$ cat config.mk
export PLATFORM = asap7
export DESIGN_NAME = draw_cmd_encoder_flat
export DESIGN_NICKNAME = d
export VERILOG_FILES = /design/src/rtl/draw_cmd_encoder_if.sv /design/src/rtl/draw_cmd_encoder.sv /design/src/flat_wrapper.sv
export SDC_FILE = /design/constraint.sdc
export NUM_CORES = 1
export LEC_CHECK = 0
export BUFFER_PORTS_ARGS = -buffer_cell BUFx2_ASAP7_75t_R
export CAP_MARGIN = 10
export CORE_MARGIN = 0.5
export CORE_UTILIZATION = 55
export CORNER = BC
export CTS_BUF_LIST = BUFx2_ASAP7_75t_R BUFx4_ASAP7_75t_R BUFx8_ASAP7_75t_R
export DETAILED_ROUTE_END_ITERATION = 7
export GPL_TIMING_DRIVEN = 0
export PLACE_DENSITY = 0.79
export SYNTH_ARGS = -nofsm -noshare
export SYNTH_HDL_FRONTEND = slang
export SYNTH_SLANG_ARGS = --single-unit
$ cat constraint.sdc
# times in ps, capacitances in fF
create_clock -name clk -period 840 [get_ports clk]
set_input_delay 168 -clock clk [delete_from_list [all_inputs] [get_ports clk]]
set_output_delay 168 -clock clk [all_outputs]
set_load 1 [all_outputs]
$ cat src/rtl/draw_cmd_encoder_if.sv
// Draw-request handshake, string-lookup side channel and FIFO command port
// shared by the request producers, the command encoder and the command FIFO.
interface draw_cmd_encoder_if #(
  parameter int H_PHY_WIDTH    = 10,
  parameter int V_PHY_WIDTH    = 9,
  parameter int COLOR_ID_WIDTH = 8,
  parameter int STR_LEN_WIDTH  = 5
);
  logic                      req_vld;
  logic                      req_rdy;
  logic [2:0]                req_op;
  logic [H_PHY_WIDTH-1:0]    req_x0;
  logic [V_PHY_WIDTH-1:0]    req_y0;
  logic [H_PHY_WIDTH-1:0]    req_x1;
  logic [V_PHY_WIDTH-1:0]    req_y1;
  logic [COLOR_ID_WIDTH-1:0] req_fg;
  logic [COLOR_ID_WIDTH-1:0] req_bg;
  logic [7:0]                req_code;
  logic [3:0]                req_size;
  logic [STR_LEN_WIDTH-1:0]  req_len;
  logic [STR_LEN_WIDTH-1:0]  str_idx;
  logic [7:0]                str_code;
  logic                      enb;
  logic [31:0]               cmd;
  logic                      cmd_vld;
  logic                      busy;
  logic                      err;

  // Request producer / string table / FIFO side
  modport master (
    output req_vld, req_op, req_x0, req_y0, req_x1, req_y1,
           req_fg, req_bg, req_code, req_size, req_len, str_code, enb,
    input  req_rdy, str_idx, cmd, cmd_vld, busy, err
  );

  // Encoder side
  modport slave (
    input  req_vld, req_op, req_x0, req_y0, req_x1, req_y1,
           req_fg, req_bg, req_code, req_size, req_len, str_code, enb,
    output req_rdy, str_idx, cmd, cmd_vld, busy, err
  );
endinterface

$ cat src/rtl/draw_cmd_encoder.sv
// Draw-command encoder: turns high-level draw requests into 32-bit command
// FIFO words for the superpixel, rectangle and character drawers, and expands
// strings into per-character word pairs, throttled by the FIFO room flag.
module draw_cmd_encoder #(
  parameter int H_LOGIC_WIDTH  = 5,
  parameter int V_LOGIC_WIDTH  = 5,
  parameter int H_PHY_WIDTH    = 10,
  parameter int V_PHY_WIDTH    = 9,
  parameter int H_PHY_MAX      = 639,
  parameter int COLOR_ID_WIDTH = 8,
  parameter int STR_LEN_WIDTH  = 5
) (
  input logic               clk,
  input logic               rst,
  draw_cmd_encoder_if.slave bus
);

  typedef enum logic [1:0] {
    IDLE   = 2'd0,
    FETCH  = 2'd1,
    WORD_A = 2'd2,
    WORD_B = 2'd3
  } state_t;

  localparam logic [2:0] OP_SPIXEL = 3'd0;
  localparam logic [2:0] OP_SRECT  = 3'd1;
  localparam logic [2:0] OP_PRECT  = 3'd2;
  localparam logic [2:0] OP_CHAR   = 3'd3;
  localparam logic [2:0] OP_STRING = 3'd4;

  localparam logic [3:0] CODE_SPIXEL = 4'h0;
  localparam logic [3:0] CODE_SRECT  = 4'h1;
  localparam logic [3:0] CODE_PRECT  = 4'h9;
  localparam logic [3:0] CODE_CHAR   = 4'hA;

  // Right-most usable column, widened by one bit so the fit test cannot wrap
  localparam logic [H_PHY_WIDTH:0] X_LIMIT = (H_PHY_WIDTH + 1)'(H_PHY_MAX);

  state_t                    state_r;
  logic [2:0]                op_r;
  logic [H_PHY_WIDTH-1:0]    x0_r;
  logic [V_PHY_WIDTH-1:0]    y0_r;
  logic [H_PHY_WIDTH-1:0]    x1_r;
  logic [V_PHY_WIDTH-1:0]    y1_r;
  logic [COLOR_ID_WIDTH-1:0] fg_r;
  logic [COLOR_ID_WIDTH-1:0] bg_r;
  logic [7:0]                code_r;
  logic [3:0]                size_r;
  logic [STR_LEN_WIDTH-1:0]  len_r;
  logic [STR_LEN_WIDTH-1:0]  idx_r;
  logic [31:0]               cmd_r;
  logic                      cmd_vld_r;
  logic                      err_r;

  logic [31:0]               word_a_s;
  logic [31:0]               word_b_s;
  logic [H_PHY_WIDTH-1:0]    x_step_s;
  logic [H_PHY_WIDTH:0]      char_end_s;
  logic                      char_fits_s;
  logic                      more_chars_s;

  function automatic logic [31:0] word_spixel(input logic [H_LOGIC_WIDTH-1:0]  x,
                                              input logic [V_LOGIC_WIDTH-1:0]  y,
                                              input logic [COLOR_ID_WIDTH-1:0] fg);
    return {CODE_SPIXEL, x, y, fg, 10'd0};
  endfunction

  function automatic logic [31:0] word_srect(input logic [H_LOGIC_WIDTH-1:0]  x0,
                                             input logic [V_LOGIC_WIDTH-1:0]  y0,
                                             input logic [H_LOGIC_WIDTH-1:0]  x1,
                                             input logic [V_LOGIC_WIDTH-1:0]  y1,
                                             input logic [COLOR_ID_WIDTH-1:0] fg);
    return {CODE_SRECT, x0, y0, x1, y1, fg};
  endfunction

  // Bit 0 tells the rectangle drawer whether this is the closing corner
  function automatic logic [31:0] word_prect(input logic [H_PHY_WIDTH-1:0]    x,
                                             input logic [V_PHY_WIDTH-1:0]    y,
                                             input logic [COLOR_ID_WIDTH-1:0] fg,
                                             input logic                      last);
    return {CODE_PRECT, x, y, fg, last};
  endfunction

  function automatic logic [31:0] word_char_a(input logic [COLOR_ID_WIDTH-1:0] fg,
                                              input logic [COLOR_ID_WIDTH-1:0] bg,
                                              input logic [3:0]                size);
    return {CODE_CHAR, fg, bg, size, 7'd0, 1'b0};
  endfunction

  function automatic logic [31:0] word_char_b(input logic [H_PHY_WIDTH-1:0] x,
                                              input logic [V_PHY_WIDTH-1:0] y,
                                              input logic [7:0]             code);
    return {CODE_CHAR, x, y, code, 1'b1};
  endfunction

  // Character cell width is 8 pixels per scale step; size_r is never 0
  assign x_step_s     = {{(H_PHY_WIDTH - 7){1'b0}}, size_r, 3'b000};
  assign char_end_s   = {1'b0, x0_r} + {1'b0, x_step_s} - {{H_PHY_WIDTH{1'b0}}, 1'b1};
  assign char_fits_s  = (char_end_s <= X_LIMIT);
  assign more_chars_s = (({1'b0, idx_r} + {{STR_LEN_WIDTH{1'b0}}, 1'b1}) < {1'b0, len_r});

  // Assemble the opening and closing word of the current request from its latched fields
  always_comb begin
    word_a_s = 32'd0;
    word_b_s = 32'd0;
    case (op_r)
      OP_SPIXEL: begin
        word_b_s = word_spixel(x0_r[H_LOGIC_WIDTH-1:0], y0_r[V_LOGIC_WIDTH-1:0], fg_r);
      end
      OP_SRECT: begin
        word_b_s = word_srect(x0_r[H_LOGIC_WIDTH-1:0], y0_r[V_LOGIC_WIDTH-1:0],
                              x1_r[H_LOGIC_WIDTH-1:0], y1_r[V_LOGIC_WIDTH-1:0], fg_r);
      end
      OP_PRECT: begin
        word_a_s = word_prect(x0_r, y0_r, fg_r, 1'b0);
        word_b_s = word_prect(x1_r, y1_r, fg_r, 1'b1);
      end
      OP_CHAR, OP_STRING: begin
        word_a_s = word_char_a(fg_r, bg_r, size_r);
        word_b_s = word_char_b(x0_r, y0_r, code_r);
      end
      default: begin
        word_a_s = 32'd0;
        word_b_s = 32'd0;
      end
    endcase
  end

  // Request sequencer: capture, string fetch, word emission gated by FIFO room
  always_ff @(posedge clk or posedge rst) begin
    if (rst) begin
      state_r   <= IDLE;
      op_r      <= 3'd0;
      x0_r      <= '0;
      y0_r      <= '0;
      x1_r      <= '0;
      y1_r      <= '0;
      fg_r      <= '0;
      bg_r      <= '0;
      code_r    <= 8'd0;
      size_r    <= 4'd1;
      len_r     <= '0;
      idx_r     <= '0;
      cmd_r     <= 32'd0;
      cmd_vld_r <= 1'b0;
      err_r     <= 1'b0;
    end else begin
      cmd_vld_r <= 1'b0;
      err_r     <= 1'b0;
      case (state_r)
        IDLE: begin
          if (bus.req_vld) begin
            op_r   <= bus.req_op;
            x0_r   <= bus.req_x0;
            y0_r   <= bus.req_y0;
            x1_r   <= bus.req_x1;
            y1_r   <= bus.req_y1;
            fg_r   <= bus.req_fg;
            bg_r   <= bus.req_bg;
            code_r <= bus.req_code;
            size_r <= (bus.req_size == 4'd0) ? 4'd1 : bus.req_size;
            len_r  <= bus.req_len;
            case (bus.req_op)
              OP_SPIXEL, OP_SRECT: state_r <= WORD_B;
              OP_PRECT, OP_CHAR:   state_r <= WORD_A;
              OP_STRING: begin
                idx_r   <= '0;
                state_r <= (bus.req_len != '0) ? FETCH : IDLE;
              end
              default: begin
                err_r   <= 1'b1;
                state_r <= IDLE;
              end
            endcase
          end else begin
            state_r <= IDLE;
          end
        end
        FETCH: begin
          // str_code now reflects str_idx; a character that would cross the
          // right edge ends the string and drops the rest of it
          code_r  <= bus.str_code;
          state_r <= char_fits_s ? WORD_A : IDLE;
        end
        WORD_A: begin
          if (bus.enb) begin
            cmd_r     <= word_a_s;
            cmd_vld_r <= 1'b1;
            state_r   <= WORD_B;
          end else begin
            state_r   <= WORD_A;
          end
        end
        WORD_B: begin
          if (bus.enb) begin
            cmd_r     <= word_b_s;
            cmd_vld_r <= 1'b1;
            if ((op_r == OP_STRING) && more_chars_s) begin
              x0_r    <= x0_r + x_step_s;
              idx_r   <= idx_r + {{(STR_LEN_WIDTH - 1){1'b0}}, 1'b1};
              state_r <= FETCH;
            end else begin
              state_r <= IDLE;
            end
          end else begin
            state_r <= WORD_B;
          end
        end
        default: state_r <= IDLE;
      endcase
    end
  end

  assign bus.req_rdy = (state_r == IDLE);
  assign bus.busy    = (state_r != IDLE);
  assign bus.str_idx = idx_r;
  assign bus.cmd     = cmd_r;
  assign bus.cmd_vld = cmd_vld_r;
  assign bus.err     = err_r;

endmodule
$ cat src/flat_wrapper.sv
// flat-port wrapper written by rule: the top's interface ports become plain ports
module draw_cmd_encoder_flat 
#(
  parameter int H_LOGIC_WIDTH  = 5,
  parameter int V_LOGIC_WIDTH  = 5,
  parameter int H_PHY_WIDTH    = 10,
  parameter int V_PHY_WIDTH    = 9,
  parameter int H_PHY_MAX      = 639,
  parameter int COLOR_ID_WIDTH = 8,
  parameter int STR_LEN_WIDTH  = 5
)
  (clk, rst, bus_req_vld, bus_req_op, bus_req_x0, bus_req_y0, bus_req_x1, bus_req_y1, bus_req_fg, bus_req_bg, bus_req_code, bus_req_size, bus_req_len, bus_str_code, bus_enb, bus_req_rdy, bus_str_idx, bus_cmd, bus_cmd_vld, bus_busy, bus_err);
  draw_cmd_encoder_if #(.H_PHY_WIDTH(H_PHY_WIDTH), .V_PHY_WIDTH(V_PHY_WIDTH), .COLOR_ID_WIDTH(COLOR_ID_WIDTH), .STR_LEN_WIDTH(STR_LEN_WIDTH)) bus_i ();
  input logic clk;
  input logic rst;
  input wire logic [$bits(bus_i.req_vld)-1:0] bus_req_vld;
  input wire logic [$bits(bus_i.req_op)-1:0] bus_req_op;
  input wire logic [$bits(bus_i.req_x0)-1:0] bus_req_x0;
  input wire logic [$bits(bus_i.req_y0)-1:0] bus_req_y0;
  input wire logic [$bits(bus_i.req_x1)-1:0] bus_req_x1;
  input wire logic [$bits(bus_i.req_y1)-1:0] bus_req_y1;
  input wire logic [$bits(bus_i.req_fg)-1:0] bus_req_fg;
  input wire logic [$bits(bus_i.req_bg)-1:0] bus_req_bg;
  input wire logic [$bits(bus_i.req_code)-1:0] bus_req_code;
  input wire logic [$bits(bus_i.req_size)-1:0] bus_req_size;
  input wire logic [$bits(bus_i.req_len)-1:0] bus_req_len;
  input wire logic [$bits(bus_i.str_code)-1:0] bus_str_code;
  input wire logic [$bits(bus_i.enb)-1:0] bus_enb;
  output wire logic [$bits(bus_i.req_rdy)-1:0] bus_req_rdy;
  output wire logic [$bits(bus_i.str_idx)-1:0] bus_str_idx;
  output wire logic [$bits(bus_i.cmd)-1:0] bus_cmd;
  output wire logic [$bits(bus_i.cmd_vld)-1:0] bus_cmd_vld;
  output wire logic [$bits(bus_i.busy)-1:0] bus_busy;
  output wire logic [$bits(bus_i.err)-1:0] bus_err;
  assign bus_i.req_vld = bus_req_vld;
  assign bus_i.req_op = bus_req_op;
  assign bus_i.req_x0 = bus_req_x0;
  assign bus_i.req_y0 = bus_req_y0;
  assign bus_i.req_x1 = bus_req_x1;
  assign bus_i.req_y1 = bus_req_y1;
  assign bus_i.req_fg = bus_req_fg;
  assign bus_i.req_bg = bus_req_bg;
  assign bus_i.req_code = bus_req_code;
  assign bus_i.req_size = bus_req_size;
  assign bus_i.req_len = bus_req_len;
  assign bus_i.str_code = bus_str_code;
  assign bus_i.enb = bus_enb;
  assign bus_req_rdy = bus_i.req_rdy;
  assign bus_str_idx = bus_i.str_idx;
  assign bus_cmd = bus_i.cmd;
  assign bus_cmd_vld = bus_i.cmd_vld;
  assign bus_busy = bus_i.busy;
  assign bus_err = bus_i.err;
  draw_cmd_encoder #(.H_LOGIC_WIDTH(H_LOGIC_WIDTH), .V_LOGIC_WIDTH(V_LOGIC_WIDTH), .H_PHY_WIDTH(H_PHY_WIDTH), .V_PHY_WIDTH(V_PHY_WIDTH), .H_PHY_MAX(H_PHY_MAX), .COLOR_ID_WIDTH(COLOR_ID_WIDTH), .STR_LEN_WIDTH(STR_LEN_WIDTH)) u_core (.clk(clk), .rst(rst), .bus(bus_i));
endmodule
==> run_results.csv, run 1 <==
group,metric,value,unit
power,ir_drop,2490,uV
synth,yosysWarnings,1,
cts,root_buffer,"BUFx4",
timing,finalSetupViolCount,0,
timing,period_share,41.1,%
floorplan,io_pins,127,
cts,cts-resized-gates,0,
synth,syn_area,98.7,sq um
global_routing,grt_pass1_vias,6986,
critical_path,slowest_delay,42,ps
routing,firstDrtPassIters,4,
floorplan,die_area,207,sq um
final_layout,nFillCells,961,
place,dp.cells,1026,
critical_path,worstPathCellList,"BUFx2 > NAND2x1 > INVx1 > BUFx2",
critical_path,endpoint_kind,"output port",
timing,tns,0,ps
status,status,"finished, final reports clean",
floorplan,die_height,14.4,um
critical_path,start_kind,"register",
floorplan,die_w,14.4,um
synth,ys_ff_latch,114,
timing,rsz0062_at_grt,"no",
routing,routed_via_density,7.33,
critical_path,required,672,ps
critical_path,cpMaxStageDelayCell,"DFFASRHQNx1",
timing,hold_viol,0,
power,power_density,11300,mW/mm^2
timing,max_slew_margin,74.2,%
global_routing,grt_pass1_wl,3560,um
final_layout,num_antenna_cells,0,
power,p_sw,0.000527,W
final_layout,final_util,68.1,%
critical_path,crit_family,"buffers and inverters",
timing,worst_pin_slew,82.5,ps
power,pwr-share-seq,32.7,%
global_routing,overflow,0,
cts,clk_latency,58,ps
timing,fin_crit,345,ps
global_routing,grt_max_degree,51,
min_path,min_path_type,"register to register",
synth,synthFlopType,"DFFASRHQNx1",
cts,cts.path.max_buffers,2,
timing,fmax,2900,MHz
timing,holdWs,38.4,ps
floorplan,core_area,176,sq um
power,swShare,38.7,%
synth,ys_types,42,
final_layout,fin_nets,1036,
critical_path,path_max_fanout,10,
cts,clock_sinks,114,
routing,wl_m4,289,um
critical_path,worstSetupPathType,"register to output port",
routing,wl_m2,828,um
cts,cts.reportedPaths.clkPinSlew,12,ps
routing,drt_iter0_markers,166,
critical_path,crit_path_frequent_cell,"BUFx2",
place,port-buffer-count,125,
final_layout,stdcell_count,1055,
cts,cts_buffers,17,
final_layout,area_delta_synth_final,21.8,%
synth,async_reset_ff_share,100,%
critical_path,critical_path.n_buffers_inverters,3,
power,pwr-share-clk,13.6,%
synth,syn_area_per_cell,0.143,sq um
cts,htree_levels,4,
power,finalPower,0.00136,W
global_routing,grt.total_usage,13.7,%
routing,drt_wl_total,2280,um
routing,dr_wl_m3,1100,um
synth,netlist_instances,688,
power,p_leak,60.9,nW
timing,drv_slew,0,
critical_path,worstPathArrival,177,ps
routing,wl_per_cell,2.16,um
job,maxCapViolCount,0,
power,comb_power_share,53.6,%
place,detailedPlacementHpwl,1730,um
final_layout,drive_gt1_share,42.3,%
routing,drc,0,
routing,num_vias,7738,
cts,postCtsSetupBuffers,0,
power,cell_internal_pwr,0.000836,W
synth,yosysSeqAreaShare,43.8,%
floorplan,start_util,55.9,%
floorplan,rows,49,
cts,cts_tree,"done",
place,routabilityCongestion,0.585,
timing,finClkSkew,4.04,ps
routing,antenna_left,0,
cts,ctsHoldBuffers,0,
[power by group through the flow]
stage	logic [W]	clock network [W]	registers (W)
6_report	0.000732	0.000186	0.000446
5_1_grt	0.000762	0.000194	0.000451
4_1_cts	0.000729	0.000187	0.000444
3_5_place_dp	0.000726	0	0.000448
3_3_place_gp	0.000719	0	0.000451
2_1_floorplan	0.000617	0	0.000430
[cell type report]
| cell class | count | area [sq um] | share of cell area (%) |
|---|---|---|---|
| clock inverters | 7 | 0.437 | 0.364 |
| multi-input cells | 442 | 47.6 | 39.6 |
| well taps | 98 | 2.86 | 2.38 |
| tie cells | 115 | 5.03 | 4.18 |
| repair buffers | 127 | 9.75 | 8.11 |
| inverters | 70 | 3.09 | 2.57 |
| flip-flops and latches | 114 | 43.2 | 35.9 |
| clock buffers | 22 | 3.47 | 2.89 |
| plain buffers | 60 | 4.74 | 3.94 |
[Yosys cell counts, types with 17 or more instances]
cell type	number	share of area [%]
OR2x2	17	1.5
NAND2x1	70	6.2
AND3x1	18	1.6
DFFASRHQNx1	114	44
OAI21x1	27	3.2
INVx1	70	3.1
OA21x2	107	11
OR3x1	31	2.7
OA222x2	21	3.7
AO21x1	35	3.1
BUFx2	51	3.8
[final timing paths]
check | from | slack (ps) | to | cells past startpoint
min in group asynchronous | rst | 120 | u_core.bus.cmd[31] | 2
setup reg to reg | u_core.x0_r[5] | 583 | u_core.state_r[1] | 8
setup / recovery | u_core.state_r[1] | 495 | bus_req_rdy | 4
hold / removal | u_core.bus.cmd[15] | 38 | u_core.bus.cmd[15] | 1
hold reg to reg | u_core.bus.cmd[15] | 38 | u_core.bus.cmd[15] | 1
max in group asynchronous | rst | 637 | u_core.size_r[0] | 3
[cell usage in the layout, fill, tap and decap left out, types with 2 or more instances in the layout]
cell type | synthesis | routed
AND2x2 | 10 | 10
AND3x1 | 18 | 18
AND4x1 | 3 | 3
AO21x1 | 35 | 35
AO222x2 | 2 | 2
AO22x1 | 10 | 10
AO32x1 | 3 | 3
AOI211x1 | 3 | 3
AOI21x1 | 6 | 6
AOI22x1 | 4 | 4
BUFx16f | 0 | 2
BUFx2 | 51 | 179
BUFx3 | 4 | 4
BUFx4f | 2 | 2
BUFx6f | 3 | 3
BUFx8 | 0 | 18
DFFASRHQNx1 | 114 | 114
FAx1 | 3 | 3
INVx1 | 70 | 69
INVx2 | 0 | 5
INVx3 | 0 | 3
NAND2x1 | 70 | 70
NOR2x1 | 11 | 11
OA211x2 | 14 | 14
OA21x2 | 107 | 107
OA222x2 | 21 | 21
OA22x2 | 8 | 8
OAI21x1 | 27 | 27
OAI22x1 | 14 | 14
OR2x2 | 17 | 17
OR3x1 | 31 | 31
OR4x1 | 7 | 7
TIEHIx1 | 1 | 114
XNOR2x1 | 4 | 4
XNOR2x2 | 2 | 2
XOR2x2 | 3 | 3
[through the flow]
step,setup WS (ps),area (sq um)
2_1_floorplan,375,104
3_3_place_gp,287,116
3_5_place_dp,485,116
4_1_cts,494,120
5_1_grt,487,120
6_report,495,120
[state kept, by name (all words and copies together), names as in the netlist]
register and flops:
u_core.op_r 3, u_core.code_r 8, u_core.size_r 4, u_core.bus.cmd_vld 1, u_core.state_r 2, u_core.x0_r 10
u_core.len_r 5, u_core.bg_r 8, u_core.y0_r 9, u_core.bus.cmd 31, u_core.x1_r 10, u_core.bus.str_idx 5
u_core.y1_r 9, u_core.fg_r 8, u_core.bus.err 1
[routing by layer]
layer  part of all wire (%)  global-route usage (%)  up-vias
M2                       36                    34.5     4196
M1                        -                       -     2798
M7                        0                       0        -
M3                       48                    26.4      650
M5                      2.8                    3.83        0
M6                        0                       0        0
M4                       13                    2.81       94
[logic make-up after synthesis]
logic type	after synthesis	share of synthesized area [%]
buffers and inverters	130	7.90
other	2	0.0886
AOI/OAI and AO/OA	257	30.3
xor gates and xnor gates	9	1.52
DFF	114	43.8
adders and majority gates	4	0.753
and+or+nand+nor	172	15.7
Note: power is estimated with default switching activity, not from simulation.
==> inputs of run 2 (changes only) <==
==> constraint.sdc (replaced) <==
# times in ps, capacitances in fF
create_clock -name clk -period 330 [get_ports clk]
set_input_delay 66 -clock clk [delete_from_list [all_inputs] [get_ports clk]]
set_output_delay 66 -clock clk [all_outputs]
set_load 1 [all_outputs]
==> run 2 against run 1 <==
  * Count of clock-buffer cells in the layout unchanged
  * Worst setup slack got worse by 420 ps
  * First-iteration DRC count grew 54%
  * Largest cell class unchanged
==> run_results.csv, run 2 (synthesis gave the netlist of run 1 again) <==
group,metric,value,unit
final_layout,drive_gt1_share,42.4,%
routing,num_vias,7721,
timing,fmax,3880,MHz
cts,cts_buffers,17,
global_routing,grt_pass1_wl,3510,um
timing,tns,0,ps
final_layout,fin_nets,1035,
power,p_leak,60.9,nW
final_layout,final_cell_mix,"178 x BUFx2, 114 x DFFASRHQNx1, 114 x TIEHIx1",
critical_path,worstPathArrival,300,ps
power,ir_drop,6980,uV
power,comb_power_share,53.1,%
routing,wl_per_cell,2.14,um
cts,htree_levels,4,
timing,setup_ws,72.0,ps
power,cell_internal_pwr,0.00214,W
timing,worst_pin_slew,148,ps
power,swShare,38.7,%
place,placed_area,116,sq um
final_layout,finalInstanceArea,120,sq um
final_layout,num_antenna_cells,0,
critical_path,worstSetupPathType,"register to register",
floorplan,die_w,14.4,um
floorplan,start_util,55.9,%
routing,dr_wl_m3,1110,um
routing,antenna_left,0,
global_routing,grt.total_usage,13.4,%
global_routing,grt_max_degree,64,
job,maxCapViolCount,0,
cts,cts-resized-gates,0,
cts,cts.reportedPaths.clkPinSlew,12,ps
routing,drt_iter0_markers,256,
timing,drv_slew,0,
power,p_sw,0.00135,W
min_path,hold_depth,2,
critical_path,required,372,ps
floorplan,die_height,14.4,um
timing,finClkSkew,3.49,ps
critical_path,ff2ff_path_depth,8,
cts,cts.path.max_buffers,2,
floorplan,io_pins,127,
timing,max_slew_margin,53.7,%
place,routabilityCongestion,0.589,
floorplan,rows,49,
timing,rsz0062_at_grt,"no",
critical_path,path_max_fanout,8,
min_path,min_path_type,"input pin to register",
timing,fin_crit,258,ps
place,preCtsSetupSlack,77.4,ps
final_layout,largest_register_ffs,31,
place,port-buffer-count,125,
cts,postCtsSetupBuffers,0,
critical_path,start_kind,"register",
routing,drc,0,
final_layout,layout_commonest_cell,"BUFx2",
final_layout,area_delta_synth_final,21.8,%
critical_path,endpoint_kind,"register",
cts,clock_sinks,114,
status,status,"finished, final reports clean",
routing,routed_via_density,7.31,
routing,wl_m2,809,um
floorplan,core_area,176,sq um
cts,root_buffer,"BUFx4",
critical_path,r2r_setup_slack,72,ps
timing,holdWs,20.8,ps
routing,drt_wl_total,2260,um
routing,firstDrtPassIters,4,
global_routing,grt_pass1_vias,6962,
power,power_density,29100,mW/mm^2
timing,hold_viol,0,
place,detailedPlacementHpwl,1710,um
cts,cts_tree,"done",
power,pwr-share-clk,14.3,%
power,pwr-share-seq,32.5,%
cts,clk_latency,57,ps
timing,finalSetupViolCount,0,
routing,wl_m4,295,um
timing,period_share,78.2,%
global_routing,overflow,0,
cts,ctsHoldBuffers,0,
floorplan,die_area,207,sq um
## run 2: cell count changes in the layout (fill, tap and decap cells not counted), sizes merged
cell and delta:
BUF -1, INV +2
## run 2: per-layer routing
metal,track usage [%],vias to the layer above,share of wire (%)
M1,-,2799,-
M2,34.1,4198,36
M3,26.0,645,49
M4,3.47,79,13
M5,2.78,0,2.0
M6,0,0,0
M7,0,-,0
## run 2: cell type report
class,instances,area [sq um]
multi-input cells,442,47.6
plain buffers,60,4.74
repair buffers,126,9.43
fillers,961,56.2
clock inverters,9,0.685
inverters,70,3.09
tie cells,115,5.03
clock buffers,22,3.57
well taps,98,2.86
flip-flops and latches,114,43.2
## run 2: worst paths after layout
| check | start | end |
|---|---|---|
| setup reg to reg | u_core.x0_r[5] | u_core.state_r[1] |
| setup / recovery | u_core.x0_r[5] | u_core.state_r[1] |
| min in group asynchronous | rst | u_core.bus.cmd[28] |
| hold / removal | bus_req_x0[2] | u_core.x0_r[2] |
| hold reg to reg | u_core.bus.cmd[15] | u_core.bus.cmd[15] |
| max in group asynchronous | rst | u_core.size_r[0] |
## run 2: worst max-delay path: stages, from the launching register on
cell and delay [ps]:
DFFASRHQNx1 48, BUFx2 29, XNOR2x2 30, OR3x1 24, AO32x1 30, NAND2x1 20
XNOR2x1 18, AO221x1 22, AO22x2 19
## run 2: through the flow
step                utilization (%)  cells  power, W
global placement               65.5   1024   0.00297
CTS                            68.1   1056   0.00349
floorplan                         -    801   0.00266
global route                   68.1   1056   0.00361
finish                         68.1   1056   0.00350
detailed placement             65.7   1025   0.00299
## run 2: power by group through the flow
stage / sequential (W) / combinational, W / clock, W
2_1_floorplan: 0.00109 / 0.00157 / 0
3_3_place_gp: 0.00114 / 0.00183 / 0
3_5_place_dp: 0.00114 / 0.00185 / 0
4_1_cts: 0.00113 / 0.00185 / 0.000505
5_1_grt: 0.00115 / 0.00193 / 0.000522
6_report: 0.00114 / 0.00186 / 0.000502
==> inputs of run 3 (changes only) <==
--- a/config.mk
+++ b/config.mk
@@ -5,15 +5,16 @@
 export SDC_FILE = /design/constraint.sdc
 export NUM_CORES = 1
 export LEC_CHECK = 0
+export ABC_AREA = 1
 export BUFFER_PORTS_ARGS = -buffer_cell BUFx2_ASAP7_75t_R
 export CAP_MARGIN = 10
 export CORE_MARGIN = 0.5
-export CORE_UTILIZATION = 55
+export CORE_UTILIZATION = 53
 export CORNER = BC
 export CTS_BUF_LIST = BUFx2_ASAP7_75t_R BUFx4_ASAP7_75t_R BUFx8_ASAP7_75t_R
 export DETAILED_ROUTE_END_ITERATION = 7
 export GPL_TIMING_DRIVEN = 0
-export PLACE_DENSITY = 0.79
+export PLACE_DENSITY = 0.8
 export SYNTH_ARGS = -nofsm -noshare
 export SYNTH_HDL_FRONTEND = slang
 export SYNTH_SLANG_ARGS = --single-unit
==> constraint.sdc (replaced) <==
# times in ps, capacitances in fF
create_clock -name clk -period 220 [get_ports clk]
set_input_delay 44 -clock clk [delete_from_list [all_inputs] [get_ports clk]]
set_output_delay 44 -clock clk [all_outputs]
set_load 1 [all_outputs]
==> run 3 against run 2 <==
  * The flow now finishes with violations (setup timing)
  * Worst hold slack lost 19 ps
  * Non-clock buffer count grew 77
  * Via count up 8.6%
  * Highest routed layer is now M6
  * Combinational power up 83%
  * Count of clock-buffer cells in the layout fell by 2
  * Final area is 10% higher
  * Critical path depth up 2
==> run_results.csv, run 3 <==
group,metric,value,unit
status,status,"finished, violations left",
status,violations,"setup timing",
floorplan,io_pins,127,
critical_path,timing.rr.start,"u_core.size_r[0]",
final_layout,multi_input_area,49.8,sq um
synth,ys_types,38,
routing,drc,0,
power,finalPower,0.00578,W
routing,antenna_left,0,
critical_path,crit_path_start,"u_core.size_r[0]",
cts,clock_sinks,114,
synth,yosysMostFrequentCell,"INVx1",
routing,routed_via_density,6.78,
critical_path,r2r_setup_slack,-31,ps
cts,cts_tree,"done",
timing,rsz0062_at_grt,"yes",
timing,drv_slew,0,
synth,async_reset_ff_share,100,%
synth,yosysWarnings,1,
power,p_leak,66.5,nW
routing,wl_m2,833,um
floorplan,die_height,14.9,um
synth,synthFlopType,"DFFASRHQNx1",
critical_path,path_max_fanout,3,
global_routing,overflow,0,
global_routing,grt_pass1_wl,3730,um
routing,drt_iter0_markers,259,
final_layout,nFillCells,1036,
global_routing,gr-usage-m2,32.9,%
cts,cts.path.max_buffers,2,
synth,netlist_instances,776,
final_layout,num_antenna_cells,0,
critical_path,required,262,ps
timing,max_slew_margin,51.3,%
floorplan,start_util,53.9,%
timing,finClkSkew,5.45,ps
min_path,worstHoldStart,"bus_req_len[4]",
routing,num_vias,8388,
routing,dr_wl_m3,1140,um
critical_path,worstPathArrival,293,ps
critical_path,start_kind,"register",
routing,firstDrtPassIters,4,
final_layout,drive_gt1_share,33.5,%
timing,hold_viol,0,
routing,wl_per_cell,1.95,um
timing,setup_ws,-31.4,ps
final_layout,layout_commonest_cell,"BUFx2",
synth,syn_area,103,sq um
global_routing,grt_max_degree,61,
timing,worst_pin_slew,156,ps
final_layout,largest_register_ffs,31,
floorplan,core_area,190,sq um
place,detailedPlacementHpwl,1770,um
place,port-buffer-count,125,
timing,period_share,114,%
synth,synth_area_leaders,"DFFASRHQNx1 42%, NOR2x1 9.2%, AO21x1 8.1%, INVx1 5.7%, NAND2x1 4.5%",
critical_path,worstSetupPathType,"register to register",
global_routing,grt_use_m3,25.2,%
floorplan,die_area,222,sq um
job,maxCapViolCount,0,
floorplan,die_w,14.9,um
global_routing,top_usage_layer,"M2",
final_layout,final_cell_mix,"224 x BUFx2, 127 x INVx1, 114 x DFFASRHQNx1, 114 x TIEHIx1, 107 x NOR2x1",
cts,root_buffer,"BUFx4",
cts,cts_buffers,17,
timing,fin_crit,251,ps
timing,finalSetupViolCount,13,
place,routabilityCongestion,0.603,
timing,fmax,3980,MHz
synth,synth.largest_area_cell,"DFFASRHQNx1",
final_layout,area_delta_synth_final,29.1,%
floorplan,rows,51,
final_layout,seqCellArea,43.2,sq um
synth,syn_area_per_cell,0.132,sq um
global_routing,grt_pass1_vias,7583,
cts,clk_latency,60,ps
power,power_density,43600,mW/mm^2
cts,cts.reportedPaths.clkPinSlew,12,ps
critical_path,endpoint_kind,"register",
global_routing,grt.total_usage,13.2,%
synth,synth.top_cells.by_count,"134 x INVx1, 114 x DFFASRHQNx1, 108 x NOR2x1, 95 x AO21x1, 53 x NAND2x1",
final_layout,final_util,69.6,%
power,ir_drop,13400,uV
global_routing,grtUsagem4,3.69,%
routing,drt_wl_total,2410,um
min_path,min_path_type,"input pin to register",
synth,ys_ff_latch,114,
routing,wl_m4,366,um
synth,synth_top_area_share,42.1,%
synth,yosysSeqAreaShare,42.1,%
final_layout,fin_nets,1212,
cts,htree_levels,4,
run 3: changes by cell type in the layout (fill, tap and decap cells not counted), moves of 21 or more:
cell,before,now
AO21x1,35,95
AOI21x1,6,28
BUFx2,178,224
BUFx3,4,28
INVx1,69,127
NAND2x1,70,48
NOR2x1,11,107
OA21x2,107,16
OA222x2,21,0
OR3x1,31,2
run 3: cells by family (layout without fill, tap and decap cells):
group / after synthesis / count (layout) / share of synthesized area [%]
adder cells (fa/ha/maj): 4 / 4 / 0.724
AND/OR/NAND/NOR: 221 / 221 / 19.9
XOR/XNOR: 13 / 13 / 2.05
other: 2 / 115 / 0.0852
AO/OA/AOI/OAI: 237 / 237 / 25.4
flip-flops: 114 / 114 / 42.1
buffers and inverters: 185 / 432 / 9.67
run 3: stage by stage:
stage	worst slack [ps]	setup TNS, ps	std cells	area, sq um	hold WS, ps
floorplan	-22.9	-47.1	889	108	37.9
global placement	-35.5	-482	1116	120	39.2
detailed placement	-37.1	-523	1117	120	39.6
CTS	-25.5	-153	1224	131	0.0682
global route	-36.7	-289	1238	133	0.178
finish	-31.4	-193	1238	133	2.20
run 3: power by group:
| group | total (W) | switching [W] | internal [W] |
|---|---|---|---|
| clock | 0.000776 | 0.000345 | 0.000431 |
| combinational | 0.00340 | 0.00185 | 0.00155 |
| sequential | 0.00161 | 0.000322 | 0.00128 |
| total | 0.00578 | 0.00252 | 0.00326 |
run 3: cell type report:
cell class / count / area share, %
clock buffer: 20 / 2.58
clock inverter: 12 / 0.737
timing repair buffer: 215 / 12.7
sequential: 114 / 32.6
inverter: 137 / 4.70
tie: 115 / 3.79
buffer: 48 / 3.04
tap: 102 / 2.24
multi-input combinational: 475 / 37.6
run 3: repair_timing:
action,CTS,global route
hold endpoints to repair,53,8
endpoints found under the setup margin,42,27
setup buffers,21,7
gates resized for setup,16,11
pin swaps,19,12
hold buffers,53,8
cloned,1,0
run 3: per-layer routing:
layer  part of all wire (%)  up-vias
M1                        -     3122
M2                       35     4411
M3                       47      757
M4                       15       96
M5                      2.9        2
M6                    0.042        0
M7                        0        -
run 3: worst max-delay path: stages (launching register included):
cell and delay, ps:
DFFASRHQNx1 47, NOR2x1 17, FAx1 23, FAx1 27, FAx1 28, INVx1 18
AND3x1 21, XOR2x2 24, AO21x1 17, NAND2x2 7, OAI21x1 5
run 3: worst paths after layout:
path,end,depth (start not counted)
hold / removal,u_core.len_r[4],2
min in group asynchronous,u_core.bus.cmd[13],2
hold reg to reg,u_core.code_r[6],1
setup / recovery,u_core.x0_r[9],10
setup reg to reg,u_core.x0_r[9],10
max in group asynchronous,u_core.size_r[0],3
